File: src/rtl/mc_pkg.sv
// Shared encodings for the multicycle MIPS control unit: opcodes, funct codes, ALU codes, FSM states.
// The optional bne support is selected with the MC_BNE_EN macro in mc_controller.
package mc_pkg;

    localparam int unsigned STATE_W  = 4;
    localparam int unsigned OP_W     = 6;
    localparam int unsigned FUNCT_W  = 6;
    localparam int unsigned ALUOP_W  = 2;
    localparam int unsigned ALUCTL_W = 3;
    localparam int unsigned SEL_W    = 2;

    localparam logic [OP_W-1:0] OP_RTYPE = 6'b000000;
    localparam logic [OP_W-1:0] OP_LW    = 6'b100011;
    localparam logic [OP_W-1:0] OP_SW    = 6'b101011;
    localparam logic [OP_W-1:0] OP_BEQ   = 6'b000100;
    localparam logic [OP_W-1:0] OP_ADDI  = 6'b001000;
    localparam logic [OP_W-1:0] OP_J     = 6'b000010;
    localparam logic [OP_W-1:0] OP_BNE   = 6'b000101;

    localparam logic [FUNCT_W-1:0] FN_ADD = 6'b100000;
    localparam logic [FUNCT_W-1:0] FN_SUB = 6'b100010;
    localparam logic [FUNCT_W-1:0] FN_AND = 6'b100100;
    localparam logic [FUNCT_W-1:0] FN_OR  = 6'b100101;
    localparam logic [FUNCT_W-1:0] FN_SLT = 6'b101010;

    localparam logic [ALUCTL_W-1:0] ALU_ADD = 3'b010;
    localparam logic [ALUCTL_W-1:0] ALU_SUB = 3'b110;
    localparam logic [ALUCTL_W-1:0] ALU_AND = 3'b000;
    localparam logic [ALUCTL_W-1:0] ALU_OR  = 3'b001;
    localparam logic [ALUCTL_W-1:0] ALU_SLT = 3'b111;

    localparam logic [SEL_W-1:0] SRCB_B      = 2'b00;
    localparam logic [SEL_W-1:0] SRCB_FOUR   = 2'b01;
    localparam logic [SEL_W-1:0] SRCB_IMM    = 2'b10;
    localparam logic [SEL_W-1:0] SRCB_IMM_SH = 2'b11;

    localparam logic [SEL_W-1:0] PCSRC_ALU    = 2'b00;
    localparam logic [SEL_W-1:0] PCSRC_ALUOUT = 2'b01;
    localparam logic [SEL_W-1:0] PCSRC_JUMP   = 2'b10;

    localparam logic [ALUOP_W-1:0] ALUOP_ADD   = 2'b00;
    localparam logic [ALUOP_W-1:0] ALUOP_SUB   = 2'b01;
    localparam logic [ALUOP_W-1:0] ALUOP_FUNCT = 2'b10;

    typedef enum logic [STATE_W-1:0] {
        S_FETCH    = 4'd0,
        S_DECODE   = 4'd1,
        S_MEMADR   = 4'd2,
        S_MEMRD    = 4'd3,
        S_MEMWB    = 4'd4,
        S_MEMWR    = 4'd5,
        S_EXECUTE  = 4'd6,
        S_ALUWB    = 4'd7,
        S_BRANCH   = 4'd8,
        S_ADDIEX   = 4'd9,
        S_ADDIWB   = 4'd10,
        S_JUMP     = 4'd11,
        S_BRANCHNE = 4'd12
    } state_t;

    // Per-state control bundle before reset gating
    typedef struct packed {
        logic                iord;
        logic                mem_write;
        logic                ir_write;
        logic                reg_write;
        logic                reg_dst;
        logic                mem_to_reg;
        logic                alu_src_a;
        logic [SEL_W-1:0]    alu_src_b;
        logic [SEL_W-1:0]    pc_src;
        logic                pc_write;
        logic                branch;
        logic                branch_taken;
        logic [ALUOP_W-1:0]  aluop;
    } ctrl_t;

endpackage

File: src/rtl/mc_alu_decoder.sv
// Combinational ALU decoder: maps the FSM aluop and the R-type funct field to an ALU control code.
module mc_alu_decoder
    import mc_pkg::*;
(
    input  logic [ALUOP_W-1:0]  aluop,
    input  logic [FUNCT_W-1:0]  funct,
    output logic [ALUCTL_W-1:0] alu_control
);

    always_comb begin
        alu_control = ALU_ADD;
        case (aluop)
            ALUOP_SUB: alu_control = ALU_SUB;
            ALUOP_FUNCT: begin
                case (funct)
                    FN_ADD:  alu_control = ALU_ADD;
                    FN_SUB:  alu_control = ALU_SUB;
                    FN_AND:  alu_control = ALU_AND;
                    FN_OR:   alu_control = ALU_OR;
                    FN_SLT:  alu_control = ALU_SLT;
                    default: alu_control = ALU_ADD;
                endcase
            end
            default: alu_control = ALU_ADD;
        endcase
    end

endmodule

File: src/rtl/mc_controller.sv
// Multicycle MIPS control FSM for a shared instruction/data memory, stalled by the memory ready handshake.
// Define MC_BNE_EN to add the BRANCHNE state for bne; otherwise bne is dropped as an unsupported opcode.
module mc_controller
    import mc_pkg::*;
(
    input  logic                i_clk_w,
    input  logic                i_rst_w,
    input  logic [OP_W-1:0]     i_op_w,
    input  logic [FUNCT_W-1:0]  i_funct_w,
    input  logic                i_zero_w,
    input  logic                i_mem_ready_w,
    output logic                o_iord_w,
    output logic                o_mem_write_w,
    output logic                o_ir_write_w,
    output logic                o_reg_write_w,
    output logic                o_reg_dst_w,
    output logic                o_mem_to_reg_w,
    output logic                o_alu_src_a_w,
    output logic [SEL_W-1:0]    o_alu_src_b_w,
    output logic [SEL_W-1:0]    o_pc_src_w,
    output logic                o_pc_en_w,
    output logic [ALUCTL_W-1:0] o_alu_control_w,
    output logic [STATE_W-1:0]  o_state_w
);

    state_t state;
    state_t next_state;
    ctrl_t  ctrl;

    always_ff @(posedge i_clk_w) begin
        if (i_rst_w) begin
            state <= S_FETCH;
        end else begin
            state <= next_state;
        end
    end

    always_comb begin
        next_state = state;
        ctrl       = '0;
        ctrl.aluop = ALUOP_ADD;
        case (state)
            S_FETCH: begin
                ctrl.alu_src_b = SRCB_FOUR;
                ctrl.ir_write  = i_mem_ready_w;
                ctrl.pc_write  = i_mem_ready_w;
                if (i_mem_ready_w) next_state = S_DECODE;
            end
            S_DECODE: begin
                ctrl.alu_src_b = SRCB_IMM_SH;
                case (i_op_w)
                    OP_LW, OP_SW: next_state = S_MEMADR;
                    OP_RTYPE:     next_state = S_EXECUTE;
                    OP_BEQ:       next_state = S_BRANCH;
                    OP_ADDI:      next_state = S_ADDIEX;
                    OP_J:         next_state = S_JUMP;
`ifdef MC_BNE_EN
                    OP_BNE:       next_state = S_BRANCHNE;
`endif
                    default:      next_state = S_FETCH;
                endcase
            end
            S_MEMADR: begin
                ctrl.alu_src_a = 1'b1;
                ctrl.alu_src_b = SRCB_IMM;
                next_state     = (i_op_w == OP_LW) ? S_MEMRD : S_MEMWR;
            end
            S_MEMRD: begin
                ctrl.iord = 1'b1;
                if (i_mem_ready_w) next_state = S_MEMWB;
            end
            S_MEMWB: begin
                ctrl.mem_to_reg = 1'b1;
                ctrl.reg_write  = 1'b1;
                next_state      = S_FETCH;
            end
            S_MEMWR: begin
                ctrl.iord      = 1'b1;
                ctrl.mem_write = 1'b1;
                if (i_mem_ready_w) next_state = S_FETCH;
            end
            S_EXECUTE: begin
                ctrl.alu_src_a = 1'b1;
                ctrl.alu_src_b = SRCB_B;
                ctrl.aluop     = ALUOP_FUNCT;
                next_state     = S_ALUWB;
            end
            S_ALUWB: begin
                ctrl.reg_dst   = 1'b1;
                ctrl.reg_write = 1'b1;
                next_state     = S_FETCH;
            end
            S_BRANCH: begin
                ctrl.alu_src_a    = 1'b1;
                ctrl.alu_src_b    = SRCB_B;
                ctrl.aluop        = ALUOP_SUB;
                ctrl.pc_src       = PCSRC_ALUOUT;
                ctrl.branch       = 1'b1;
                ctrl.branch_taken = i_zero_w;
                next_state        = S_FETCH;
            end
`ifdef MC_BNE_EN
            S_BRANCHNE: begin
                ctrl.alu_src_a    = 1'b1;
                ctrl.alu_src_b    = SRCB_B;
                ctrl.aluop        = ALUOP_SUB;
                ctrl.pc_src       = PCSRC_ALUOUT;
                ctrl.branch       = 1'b1;
                ctrl.branch_taken = ~i_zero_w;
                next_state        = S_FETCH;
            end
`endif
            S_ADDIEX: begin
                ctrl.alu_src_a = 1'b1;
                ctrl.alu_src_b = SRCB_IMM;
                next_state     = S_ADDIWB;
            end
            S_ADDIWB: begin
                ctrl.reg_write = 1'b1;
                next_state     = S_FETCH;
            end
            S_JUMP: begin
                ctrl.pc_src   = PCSRC_JUMP;
                ctrl.pc_write = 1'b1;
                next_state    = S_FETCH;
            end
            default: next_state = S_FETCH;
        endcase
    end

    mc_alu_decoder u_alu_decoder (
        .aluop       (ctrl.aluop),
        .funct       (i_funct_w),
        .alu_control (o_alu_control_w)
    );

    // Architectural writes are suppressed for the whole time reset is asserted
    assign o_mem_write_w  = ctrl.mem_write & ~i_rst_w;
    assign o_ir_write_w   = ctrl.ir_write  & ~i_rst_w;
    assign o_reg_write_w  = ctrl.reg_write & ~i_rst_w;
    assign o_pc_en_w      = (ctrl.pc_write | (ctrl.branch & ctrl.branch_taken)) & ~i_rst_w;

    assign o_iord_w       = ctrl.iord;
    assign o_reg_dst_w    = ctrl.reg_dst;
    assign o_mem_to_reg_w = ctrl.mem_to_reg;
    assign o_alu_src_a_w  = ctrl.alu_src_a;
    assign o_alu_src_b_w  = ctrl.alu_src_b;
    assign o_pc_src_w     = ctrl.pc_src;
    assign o_state_w      = state;

endmodule

File: config.mk
export PLATFORM = ihp-sg13g2
export DESIGN_NAME = mc_controller
export DESIGN_NICKNAME = d
export VERILOG_FILES = /design/src/rtl/mc_pkg.sv /design/src/rtl/mc_alu_decoder.sv /design/src/rtl/mc_controller.sv
export SDC_FILE = /design/constraint.sdc
export NUM_CORES = 1
export LEC_CHECK = 0
export BUFFER_PORTS_ARGS = -buffer_cell sg13g2_buf_2
export CELL_PAD_IN_SITES_DETAIL_PLACEMENT = 0
export CELL_PAD_IN_SITES_GLOBAL_PLACEMENT = 1
export CORE_AREA = 18 18 81 84
export CTS_CLUSTER_SIZE = 4
export DETAILED_ROUTE_END_ITERATION = 7
export DIE_AREA = 0 0 99 102
export HOLD_SLACK_MARGIN = 0.08
export PLACE_DENSITY = 0.78
export SYNTH_ARGS = -nofsm -noshare
export SYNTH_HDL_FRONTEND = slang
export SYNTH_SLANG_ARGS = --single-unit
File: constraint.sdc
create_clock -name i_clk_w -period 1.1 [get_ports i_clk_w]
set_input_delay 0.22 -clock i_clk_w [delete_from_list [all_inputs] [get_ports i_clk_w]]
set_output_delay 0.22 -clock i_clk_w [all_outputs]
set_load 0.03 [all_outputs]
# --- Word level (Yosys, flattened, before mapping) ---
# Index checks and enable logic that the tools add are counted.
classes:
  n_addsub: 0
  multipliers: 0
  div: 0
  magnitude_cmp: 0
  n_eq_ne: 25
  shift: 0
  mux: 20
  bitwise: 7
  n_reduce_logical: 8
op_table:
  columns: ["operator", "count"]
  rows:
  - ["6-bit == test, second input constant", 6]
  - ["4-bit one-hot mux with 7 select lines", 1]
  - ["4-bit one-hot mux with 5 select lines", 1]
  - ["4-bit by 3-bit == test with 1-bit output, second input constant", 4]
  - ["4-bit == test, second input constant", 4]
  - ["4-bit 2-to-1 mux", 3]
  - ["3-bit one-hot mux with 4 select lines", 1]
  - ["4-bit by 2-bit == test with 1-bit output, second input constant", 2]
  - ["2-bit one-hot mux with 2 select lines", 2]
  - ["1-bit 2-to-1 mux", 7]
  - ["6-bit by 2-bit == test with 1-bit output, second input constant", 1]
  - ["6-bit by 3-bit == test with 1-bit output, second input constant", 1]
  - ["6-bit by 4-bit == test with 1-bit output, second input constant", 1]
  - ["6-bit logical NOT", 1]
  - ["2-bit inequality test, second input constant", 3]
  - ["2-bit one-hot mux with 3 select lines", 1]
  - ["3-bit one-hot mux with 2 select lines", 1]
  - ["2-bit OR reduction", 3]
  - ["1-bit bitwise AND", 5]
  - ["4-bit by 1-bit == test with 1-bit output, second input constant", 1]
  - ["4-bit logical NOT", 1]
  - ["4-bit OR reduction", 1]
  - ["3-bit 2-to-1 mux", 1]
  - ["3-bit AND reduction", 1]
  - ["7 further kinds", 7]
totals:
  reg_bits: 4
  latch_bits: 0
  ram_bits: 0
  mem_bits_ro: 0
  output_inout_bits: 19
  word_cells: 61
  n_memories: 0

# --- Logic depth before layout (Yosys ltp) ---
# Gate-level depths: netlist of run 1.
depth:
  word_depth: 5
  mapped_depth: 6
  ltp_nobuf: 4

# --- Modules after synthesis ---
# From an unflattened synthesis of run 1, not the netlist that was laid out.
unflattened:
  cells_unflattened: 94
  hier_area_um2: 1108.5
by_module_without_submodules:
  columns: ["mod", "n_inst", "cells_per_inst", "area_each_um2"]
  rows:
  - ["mc_controller", 1, 82, 999.7]
  - ["mc_alu_decoder", 1, 12, 108.9]

# --- Worst setup path after synthesis of run 1 ---
# No wires, ideal clock.
synth_path:
  path_type: "register to output"
  from: "reg state[0], in the netlist o_state_w[0]"
  to: "out o_pc_en_w"
  arrival_ps: 1034
  required_time_ps: 880
  setup_slack_ps: -154
  path_stages_with_launch: 7
  cell_sequence: "dfrbpq_1 -> buf_8 -> buf_1 -> nand2_1 -> o21ai_1 -> a22oi_1 -> nor3_1"
synth_between:
  elab_chain_len: 5
synth_rtl:
  columns: ["item", "line_no", "source"]
  rows:
  - ["start: declaration", "mc_controller.sv:26", "state_t state;"]
  - ["start signal: assignment", "mc_controller.sv:34", "state <= next_state;"]
  - ["4-bit == test", "mc_controller.sv:42", "case (state)"]
  - ["2-bit 2-to-1 mux", "mc_controller.sv:42", null]
  - ["1-bit bitwise AND", "mc_controller.sv:141", "assign o_pc_en_w = (ctrl.pc_write | (ctrl.branch & ctrl.branch_taken)) & ~i_rst_w;"]
  - ["1-bit bitwise OR *", "mc_controller.sv:141", null]
  - ["1-bit bitwise AND *", "mc_controller.sv:141", null]
  - ["end: declaration", "mc_controller.sv:21", "output logic o_pc_en_w,"]
# Every way passes the cells marked *; elsewhere a longest branch is shown, timed or not.

# --- Worst setup path in the final report of run 1 ---
layout_path:
  from: "reg state[0], in the netlist o_state_w[0]"
  to: "out o_reg_write_w"
layout_between:
  elab_chain_len: 4
layout_rtl:
  columns: ["item", "line_no", "source"]
  rows:
  - ["4-bit == test / 4-bit by 3-bit == test with 1-bit output (equally long branches)", "mc_controller.sv:42", null]
  - ["3-bit OR reduction (no line) *", null, null]
  - ["1-bit 2-to-1 mux *", "mc_controller.sv:42", null]
  - ["1-bit bitwise AND *", "mc_controller.sv:140", "assign o_reg_write_w = ctrl.reg_write & ~i_rst_w;"]
  - ["end: declaration", "mc_controller.sv:15", "output logic o_reg_write_w,"]
# Marks and branches as above.

==> flow_metrics.env, run 1 <==
export IMPL_cp_num_buf_inv=2
export IMPL_holdWs_ps=290
export IMPL_routed_via_density=5.35
export IMPL_finClkSkew_ps=4.54
export IMPL_grt_util_all_layers=0.0467
export IMPL_ys_top_cells_by_area="dfrbpq_1, nor3_1, o21ai_1, nor2_1, nand2b_1"
export IMPL_leakage_nw=149
export IMPL_numCtsBuffers=3
export IMPL_synth_common_cells="nor3_1, nor2_1, o21ai_1, nand2b_1"
export IMPL_ys_warn_count=1
export IMPL_switchingPower_mw=0.287
export IMPL_worstPathArrival_ps=890
export IMPL_post_place_ws_ps=23.6
export IMPL_cp_top_family="buffers and inverters"
export IMPL_powerDensity_nw_per_um2=434
export IMPL_grt_pass1_wl_um=5360
export IMPL_dieArea_um2=10100
export IMPL_start_kind="flop"
export IMPL_r2r_cells=6
export IMPL_seqPwrFrac=0.314
export IMPL_hold_path_class="input port to flop"
export IMPL_finalCritPeriodShare=1.01
export IMPL_setup_worst_path_end_class="output port"
export IMPL_area_growth_pct=59.1
export IMPL_cp_slowest_cell="dfrbpq_2"
export IMPL_n_antenna_cell=0
export IMPL_htree_levels=1
export IMPL_finalNonFillerCells=154
export IMPL_final_max_slew_viol_count=0
export IMPL_max_freq_mhz=897
export IMPL_drt_pass1_iter_count=4
export IMPL_fin_nets=171
export IMPL_violations="negative setup slack"
export IMPL_drive_above_1_share=0.435
export IMPL_drc=0
export IMPL_hold_viol=0
export IMPL_synth_seq_cells=4
export IMPL_path_cells="buf_2 -> xor2_1 -> nor3_2 -> a21oi_1 -> nor2_1 -> buf_2"
export IMPL_tap_cells=0
export IMPL_crit_top_cell="buf_2"
export IMPL_power_frac_comb=0.547
export IMPL_die_h_um=102
export IMPL_initial_core_util=0.272
export IMPL_hpwlAfterDp_um=2690
export IMPL_rows=17
export IMPL_max_slew_margin=0.932
export IMPL_numPortBuffers=34
export IMPL_cts_clk_slew_worst_paths_ps=40
export IMPL_io_pins=35
export IMPL_hold_depth=2
export IMPL_yosysMostFrequentCell="nor3_1"
export IMPL_cp_required_ps=880
export IMPL_ctsHoldBuffers=0
export IMPL_ant_nets=0
export IMPL_routedWlPerCell_um=21.3
export IMPL_cts_root_buffer="buf_2"
export IMPL_die_w_um=99
export IMPL_grt_pass1_vias=854
export IMPL_period_minus_slack_ps=1110
export IMPL_internal_power_mw=0.466
export IMPL_ys_flop_type="dfrbpq_1"
export IMPL_fin_util=0.433
export IMPL_yosys_area_top_type_share=0.179
export IMPL_status="finished, violations left"
export IMPL_drt_iter0_drc=41
export IMPL_worst_path_stages=6
export IMPL_antenna_found_initial=0
export IMPL_synthCells=96
export IMPL_setup_violations=3
export IMPL_coreArea_um2=4010
export IMPL_synth_top_area_cell="dfrbpq_1"
export IMPL_yosysSeqAreaShare=0.179
export IMPL_gr_total_overflow=0
export IMPL_fin_ws_ps=-14.3
export IMPL_place_gp_congestion=0.515
export IMPL_cts_sink_count=4
export IMPL_pwr_share_clk=0.139
export IMPL_fin_setup_tns_ps=-40.4
export IMPL_clock_path_buffers=2
export IMPL_crit_fanout=5
export IMPL_yosysUniqueCellTypes=27
export IMPL_clock_latency_ps=140
export IMPL_reg2reg_slack_ps=70
export IMPL_vias=824
export IMPL_p_total_mw=0.754
export IMPL_cts_tree="done"
export IMPL_design_area_um2=1740
export IMPL_crit_type="flop to output port"
export IMPL_grt_max_degree=9
export IMPL_switching_share=0.381
export IMPL_synth_avg_cell_area_um2=11.4
export IMPL_synth_area_um2=1090
export IMPL_routed_wl_um=3280
export IMPL_rsz0062_at_grt="yes"
export IMPL_cap_viol_max_count=0
export IMPL_dp_cells=141
export IMPL_post_dp_cell_area_um2=1470
export IMPL_worstMarginPinSlew_ps=170
export IMPL_ir_worst_vdd_mv=2.90
export IMPL_largest_reg_flops=4
export IMPL_max_stage_delay_ps=210
export IMPL_drv_fanout=0
-- power groups by stage --
| stage | sequential [mW] | clock [mW] | combinational (mW) |
|---|---|---|---|
| 6_report | 0.237 | 0.105 | 0.412 |
| 5_1_grt | 0.239 | 0.119 | 0.452 |
| 3_3_place_gp | 0.241 | 0 | 0.344 |
| 2_1_floorplan | 0.249 | 0 | 0.227 |
| 4_1_cts | 0.237 | 0.107 | 0.384 |
| 3_5_place_dp | 0.241 | 0 | 0.345 |
-- placed cells by master (no fill, tap or decap), types with 2 or more instances in the layout --
| master | Yosys | layout |
|---|---|---|
| a21oi_1 | 6 | 5 |
| a221oi_1 | 3 | 3 |
| a22oi_1 | 3 | 3 |
| and2_1 | 4 | 3 |
| buf_1 | 2 | 16 |
| buf_2 | 2 | 36 |
| buf_4 | 0 | 3 |
| buf_8 | 2 | 6 |
| dfrbpq_2 | 0 | 4 |
| inv_1 | 6 | 4 |
| inv_2 | 0 | 2 |
| nand2_1 | 6 | 5 |
| nand2b_1 | 7 | 7 |
| nor2_1 | 9 | 5 |
| nor2_2 | 0 | 4 |
| nor3_1 | 14 | 10 |
| nor3_2 | 0 | 4 |
| nor4_1 | 3 | 2 |
| nor4_2 | 2 | 3 |
| o21ai_1 | 8 | 8 |
| or2_1 | 4 | 4 |
| tiehi | 1 | 4 |
| xor2_1 | 2 | 2 |
-- layout make-up --
cell class	count	area, µm²
Sequential cell	4	203
Tie cell	4	29.0
Fill cell	274	2270
Inverter	6	36.3
Timing Repair Buffer	57	593
Multi-Input combinational cell	79	842
Clock buffer	4	34.5
-- final timing paths --
check,from,end
worst min-delay path,i_rst_w,o_state_w[1]
worst min register to register,o_state_w[2],o_state_w[3]
worst max-delay path,o_state_w[0],o_reg_write_w
worst max register to register,o_state_w[0],o_state_w[2]
-- layer usage --
layer	vias to the layer above	wire, µm	share of wire	global-route usage
Metal2	360	1910	0.58	0.121
Metal3	15	1340	0.41	0.0706
Metal1	449	-	-	-
Metal4	0	34	0.010	0
Metal5	-	0	0	0
-- timing repair --
item                       in CTS  in global routing
gates resized for setup        13                 17
setup endpoints to repair      10                 13
setup buffers                   6                  3
hold endpoints to repair        0                  0
pin swaps                       2                  4
-- cells by family (layout without fill, tap and decap cells) --
group | after synthesis | count (layout) | synth area share
AO/OA/AOI/OAI | 20 | 20 | 0.186
AND/OR/NAND/NOR | 56 | 56 | 0.485
flip-flops | 4 | 4 | 0.179
buffers and inverters | 12 | 67 | 0.103
other | 1 | 4 | 0.00665
XOR/XNOR | 3 | 3 | 0.0399
Power figures use the tool's default switching activity.
==> run 2: changes to the inputs <==
--- a/config.mk
+++ b/config.mk
@@ -13,7 +13,7 @@
 export DETAILED_ROUTE_END_ITERATION = 7
 export DIE_AREA = 0 0 99 102
 export HOLD_SLACK_MARGIN = 0.08
-export PLACE_DENSITY = 0.78
+export PLACE_DENSITY_LB_ADDON = 0.1
 export SYNTH_ARGS = -nofsm -noshare
 export SYNTH_HDL_FRONTEND = slang
 export SYNTH_SLANG_ARGS = --single-unit
==> flow_metrics.env, run 2 (synthesized netlist as in run 1, its figures left out) <==
export IMPL_clock_path_buffers=2
export IMPL_grt_util_all_layers=0.0467
export IMPL_worstMarginPinSlew_ps=145
export IMPL_numCtsBuffers=3
export IMPL_die_w_um=99
export IMPL_finClkSkew_ps=6.12
export IMPL_seqPwrFrac=0.296
export IMPL_min_from="i_rst_w"
export IMPL_final_max_slew_viol_count=0
export IMPL_drive_above_1_share=0.454
export IMPL_dieArea_um2=10100
export IMPL_clock_latency_ps=140
export IMPL_cts_clk_slew_worst_paths_ps=40
export IMPL_mostFrequentLayoutCells="buf_2, buf_1, nor3_1"
export IMPL_routed_via_density=5.34
export IMPL_p_total_mw=0.797
export IMPL_switchingPower_mw=0.295
export IMPL_drt_iter0_drc=53
export IMPL_period_minus_slack_ps=1110
export IMPL_grt_pass1_vias=841
export IMPL_leakage_nw=149
export IMPL_cts_sink_count=4
export IMPL_rows=17
export IMPL_cp_required_ps=880
export IMPL_die_h_um=102
export IMPL_tap_cells=0
export IMPL_drv_fanout=0
export IMPL_hold_path_class="input port to flop"
export IMPL_final_common_cell="buf_2"
export IMPL_grt_pass1_wl_um=5310
export IMPL_drt_pass1_iter_count=4
export IMPL_crit_start="o_state_w[0]"
export IMPL_drc=0
export IMPL_setup_worst_path_end_class="output port"
export IMPL_hold_viol=0
export IMPL_pwr_share_clk=0.131
export IMPL_start_kind="flop"
export IMPL_routed_wl_um=3360
export IMPL_status="finished, violations left"
export IMPL_coreArea_um2=4010
export IMPL_gr_total_overflow=0
export IMPL_place_gp_congestion=0.511
export IMPL_vias=811
export IMPL_powerDensity_nw_per_um2=449
export IMPL_finalCritPeriodShare=1.01
export IMPL_fin_ws_ps=-13.0
export IMPL_fin_nets=169
export IMPL_crit_type="flop to output port"
export IMPL_fillers=273
export IMPL_max_freq_mhz=898
export IMPL_cap_viol_max_count=0
export IMPL_routedWlPerCell_um=22.1
export IMPL_ir_worst_vdd_mv=3.90
export IMPL_io_pins=35
export IMPL_cts_root_buffer="buf_2"
export IMPL_antenna_found_initial=0
export IMPL_initial_core_util=0.272
export IMPL_cts_tree="done"
export IMPL_switching_share=0.370
export IMPL_fin_util=0.443
export IMPL_violations="negative setup slack"
export IMPL_largest_reg_flops=4
export IMPL_setup_violations=1
export IMPL_rsz0062_at_grt="yes"
export IMPL_area_growth_pct=62.6
export IMPL_ant_nets=0
export IMPL_max_slew_margin=0.942
export IMPL_n_antenna_cell=0
export IMPL_grt_max_degree=9
export IMPL_numPortBuffers=34
export IMPL_htree_levels=1
export IMPL_r2r_start="o_state_w[1]"
export IMPL_worstPathArrival_ps=890
export IMPL_internal_power_mw=0.502
export IMPL_hpwlAfterDp_um=2680
export IMPL_crit_fanout=8
export IMPL_power_frac_comb=0.573
## run 2: layout make-up
| cell class | count | area [µm²] | share of cell area |
|---|---|---|---|
| multi-input combinational | 79 | 836 | 0.471 |
| inverter | 6 | 36.3 | 0.0204 |
| tie | 4 | 29.0 | 0.0163 |
| timing repair buffer | 55 | 639 | 0.360 |
| clock buffer | 4 | 34.5 | 0.0194 |
| sequential | 4 | 201 | 0.113 |
## run 2: timing repair
item	in CTS	in global routing
endpoints found under the setup margin	11	12
hold endpoints to repair	0	0
setup buffers	3	2
gates cloned	0	0
hold buffers	0	0
pin swaps	3	8
resized for setup	16	15
## run 2: power groups by stage
stage          logic, mW  clock network (mW)  registers (mW)
2_1_floorplan      0.227                   0           0.249
3_3_place_gp       0.375                   0           0.238
3_5_place_dp       0.373                   0           0.237
4_1_cts            0.417               0.104           0.235
5_1_grt            0.496               0.115           0.238
6_report           0.457               0.104           0.236
## run 2: per-stage QoR
stage	TNS [ps]	setup slack [ps]	instance area, µm²	hold WS [ps]	instances
floorplan	0	15.6	1130	276	99
global placement	0	87.1	1510	439	143
detailed placement	0	84.9	1510	434	143
CTS	-41.9	-41.9	1690	285	150
global route	-261	-73.8	1780	292	152
finish	-13.0	-13.0	1780	293	152
## run 2: metal layers
layer / up-vias / GRT usage / routed length [µm] / share of wire
Metal5: - / 0 / 0 / 0
Metal4: 0 / 0 / 48 / 0.014
Metal3: 13 / 0.0721 / 1430 / 0.42
Metal2: 346 / 0.119 / 1890 / 0.56
Metal1: 452 / - / - / -
## run 2: path summary, 6_finish.rpt
path	depth (start not counted)	end	slack, ps
max	6	o_pc_en_w	-10
min reg2reg	3	o_state_w[1]	520
max reg2reg	6	o_state_w[1]	100
min	2	o_state_w[1]	290
## run 2: critical path: stages (launching register included)
cell	delay, ps
dfrbpq_2	190
buf_8	90
buf_8	80
o21ai_1	90
a22oi_1	90
nor3_2	100
buf_8	110
==> run 3: changes to the inputs <==
--- a/config.mk
+++ b/config.mk
@@ -5,6 +5,7 @@
 export SDC_FILE = /design/constraint.sdc
 export NUM_CORES = 1
 export LEC_CHECK = 0
+export ABC_AREA = 1
 export BUFFER_PORTS_ARGS = -buffer_cell sg13g2_buf_2
 export CELL_PAD_IN_SITES_DETAIL_PLACEMENT = 0
 export CELL_PAD_IN_SITES_GLOBAL_PLACEMENT = 1
==> flow_metrics.env, run 3 <==
export IMPL_hold_path_class="input port to flop"
export IMPL_dp_cells=149
export IMPL_synth_area_um2=1000
export IMPL_yosysUniqueCellTypes=17
export IMPL_io_pins=35
export IMPL_final_common_cell="buf_2"
export IMPL_routed_via_density=4.59
export IMPL_gr_total_overflow=0
export IMPL_ant_nets=0
export IMPL_worstPathArrival_ps=920
export IMPL_p_total_mw=1.16
export IMPL_seqPwrFrac=0.252
export IMPL_r2r_start="o_state_w[2]"
export IMPL_mostFrequentLayoutCells="buf_2, inv_1, buf_1"
export IMPL_routed_wl_um=2970
export IMPL_yosys_area_top_type_share=0.195
export IMPL_cts_sink_count=4
export IMPL_cts_tree="done"
export IMPL_crit_type="flop to output port"
export IMPL_cts_clk_slew_worst_paths_ps=30
export IMPL_numCtsBuffers=3
export IMPL_crit_fanout=6
export IMPL_tap_cells=0
export IMPL_r2r_cells=9
export IMPL_fin_ws_ps=-39.0
export IMPL_internal_power_mw=0.629
export IMPL_antenna_found_initial=0
export IMPL_htree_levels=1
export IMPL_setup_violations=3
export IMPL_cts_root_buffer="buf_2"
export IMPL_status="finished, violations left"
export IMPL_synth_seq_cells=4
export IMPL_die_w_um=99
export IMPL_drt_iter0_drc=37
export IMPL_coreArea_um2=4010
export IMPL_rsz0062_at_grt="yes"
export IMPL_power_frac_comb=0.672
export IMPL_hold_viol=0
export IMPL_switching_share=0.459
export IMPL_start_kind="flop"
export IMPL_drv_fanout=0
export IMPL_drc=0
export IMPL_place_gp_congestion=0.489
export IMPL_numPortBuffers=34
export IMPL_setup_worst_path_end_class="output port"
export IMPL_post_place_ws_ps=-5.57
export IMPL_fillers=288
export IMPL_hold_depth=2
export IMPL_fin_setup_tns_ps=-64.3
export IMPL_fin_util=0.418
export IMPL_grt_pass1_vias=794
export IMPL_ctsHoldBuffers=0
export IMPL_path_cells="nor2_2 -> nand2_2 -> inv_2 -> nand4_1 -> nand2b_1 -> o21ai_1 -> buf_2"
export IMPL_hpwlAfterDp_um=2410
export IMPL_period_minus_slack_ps=1140
export IMPL_ir_worst_vdd_mv=14.2
export IMPL_vias=776
export IMPL_drive_above_1_share=0.438
export IMPL_yosysSeqAreaShare=0.195
export IMPL_violations="negative setup slack"
export IMPL_final_max_slew_viol_count=0
export IMPL_finClkSkew_ps=0.850
export IMPL_cp_slowest_cell="dfrbpq_2"
export IMPL_cp_required_ps=880
export IMPL_min_from="i_rst_w"
export IMPL_synthCells=107
export IMPL_clock_path_buffers=2
export IMPL_synth_avg_cell_area_um2=9.38
export IMPL_crit_start="o_state_w[0]"
export IMPL_grt_util_all_layers=0.0403
export IMPL_n_antenna_cell=0
export IMPL_finalCritPeriodShare=1.04
export IMPL_routedWlPerCell_um=17.6
export IMPL_worstMarginPinSlew_ps=166
export IMPL_finalNonFillerCells=169
export IMPL_drt_pass1_iter_count=4
export IMPL_yosysMostFrequentCell="inv_1"
export IMPL_switchingPower_mw=0.535
export IMPL_fin_nets=187
export IMPL_area_growth_pct=66.9
export IMPL_cap_viol_max_count=0
export IMPL_dieArea_um2=10100
export IMPL_synth_top_area_cell="dfrbpq_1"
export IMPL_grt_pass1_wl_um=4540
export IMPL_largest_reg_flops=4
export IMPL_synth_common_cells="inv_1, nor2_1, nand2_1, a21oi_1"
export IMPL_ys_warn_count=1
export IMPL_ys_top_cells_by_area="dfrbpq_1, nor2_1, nand2_1, inv_1, a21oi_1"
export IMPL_max_slew_margin=0.934
export IMPL_die_h_um=102
export IMPL_rows=17
export IMPL_max_stage_delay_ps=210
export IMPL_leakage_nw=151
export IMPL_grt_max_degree=8
export IMPL_ys_flop_type="dfrbpq_1"
export IMPL_pwr_share_clk=0.076
export IMPL_clock_latency_ps=130
export IMPL_initial_core_util=0.250
export IMPL_max_freq_mhz=878
export IMPL_powerDensity_nw_per_um2=695
run 3: path summary, 6_finish.rpt:
check	to	slack, ps
hold / removal	o_state_w[3]	280
setup / recovery	o_alu_control_w[0]	-40
hold reg to reg	o_state_w[0]	380
setup reg to reg	o_state_w[2]	90
run 3: per-layer routing:
| layer | wire (µm) | global-route usage | share of wire | vias to the layer above |
|---|---|---|---|---|
| Metal3 | 1300 | 0.0650 | 0.44 | 4 |
| Metal4 | 6 | 0 | 0.0020 | 0 |
| Metal5 | 0 | 0 | 0 | - |
| Metal1 | - | - | - | 449 |
| Metal2 | 1670 | 0.0992 | 0.56 | 323 |
run 3: cells by family (layout without fill, tap and decap cells):
kind of cell | Yosys count | in the layout | share of synthesized area
AND/OR/NAND/NOR | 66 | 66 | 0.546
buffers and inverters | 23 | 82 | 0.128
AO/OA/AOI/OAI | 13 | 13 | 0.123
flip-flops | 4 | 4 | 0.195
other | 1 | 4 | 0.00723
run 3: worst max-delay path, delay by kind of cell (launching register included):
family	cells	cell delay, ps
buf+inv	2	170
flops	1	210
simple gates	4	350
compound gates	1	40
run 3: repair_timing:
item	in CTS	in global routing
setup buffers	10	9
pin swaps	6	5
cloned	0	0
endpoints found under the setup margin	6	15
gates resized for setup	8	16
run 3: area by class of cell:
type	count	area (µm²)	share of cell area
Timing Repair Buffer	56	557	0.333
Tie cell	4	29.0	0.0173
Sequential cell	4	203	0.121
Multi-Input combinational cell	79	724	0.432
Clock buffer	3	27.2	0.0163
Inverter	23	134	0.0802
run 3: power groups by stage:
stage / registers [mW] / logic [mW] / clock network, mW
after global placement: 0.311 / 0.618 / 0
after detailed placement: 0.311 / 0.620 / 0
after CTS: 0.297 / 0.708 / 0.0903
after global routing: 0.299 / 0.862 / 0.102
final: 0.294 / 0.782 / 0.0883
after floorplan: 0.341 / 0.374 / 0
run 3: stage by stage:
step	hold WS, ps	cell area (µm²)
2_1_floorplan	273	1050
3_5_place_dp	371	1400
5_1_grt	293	1670
4_1_cts	286	1540
3_3_place_gp	375	1400
6_report	282	1670
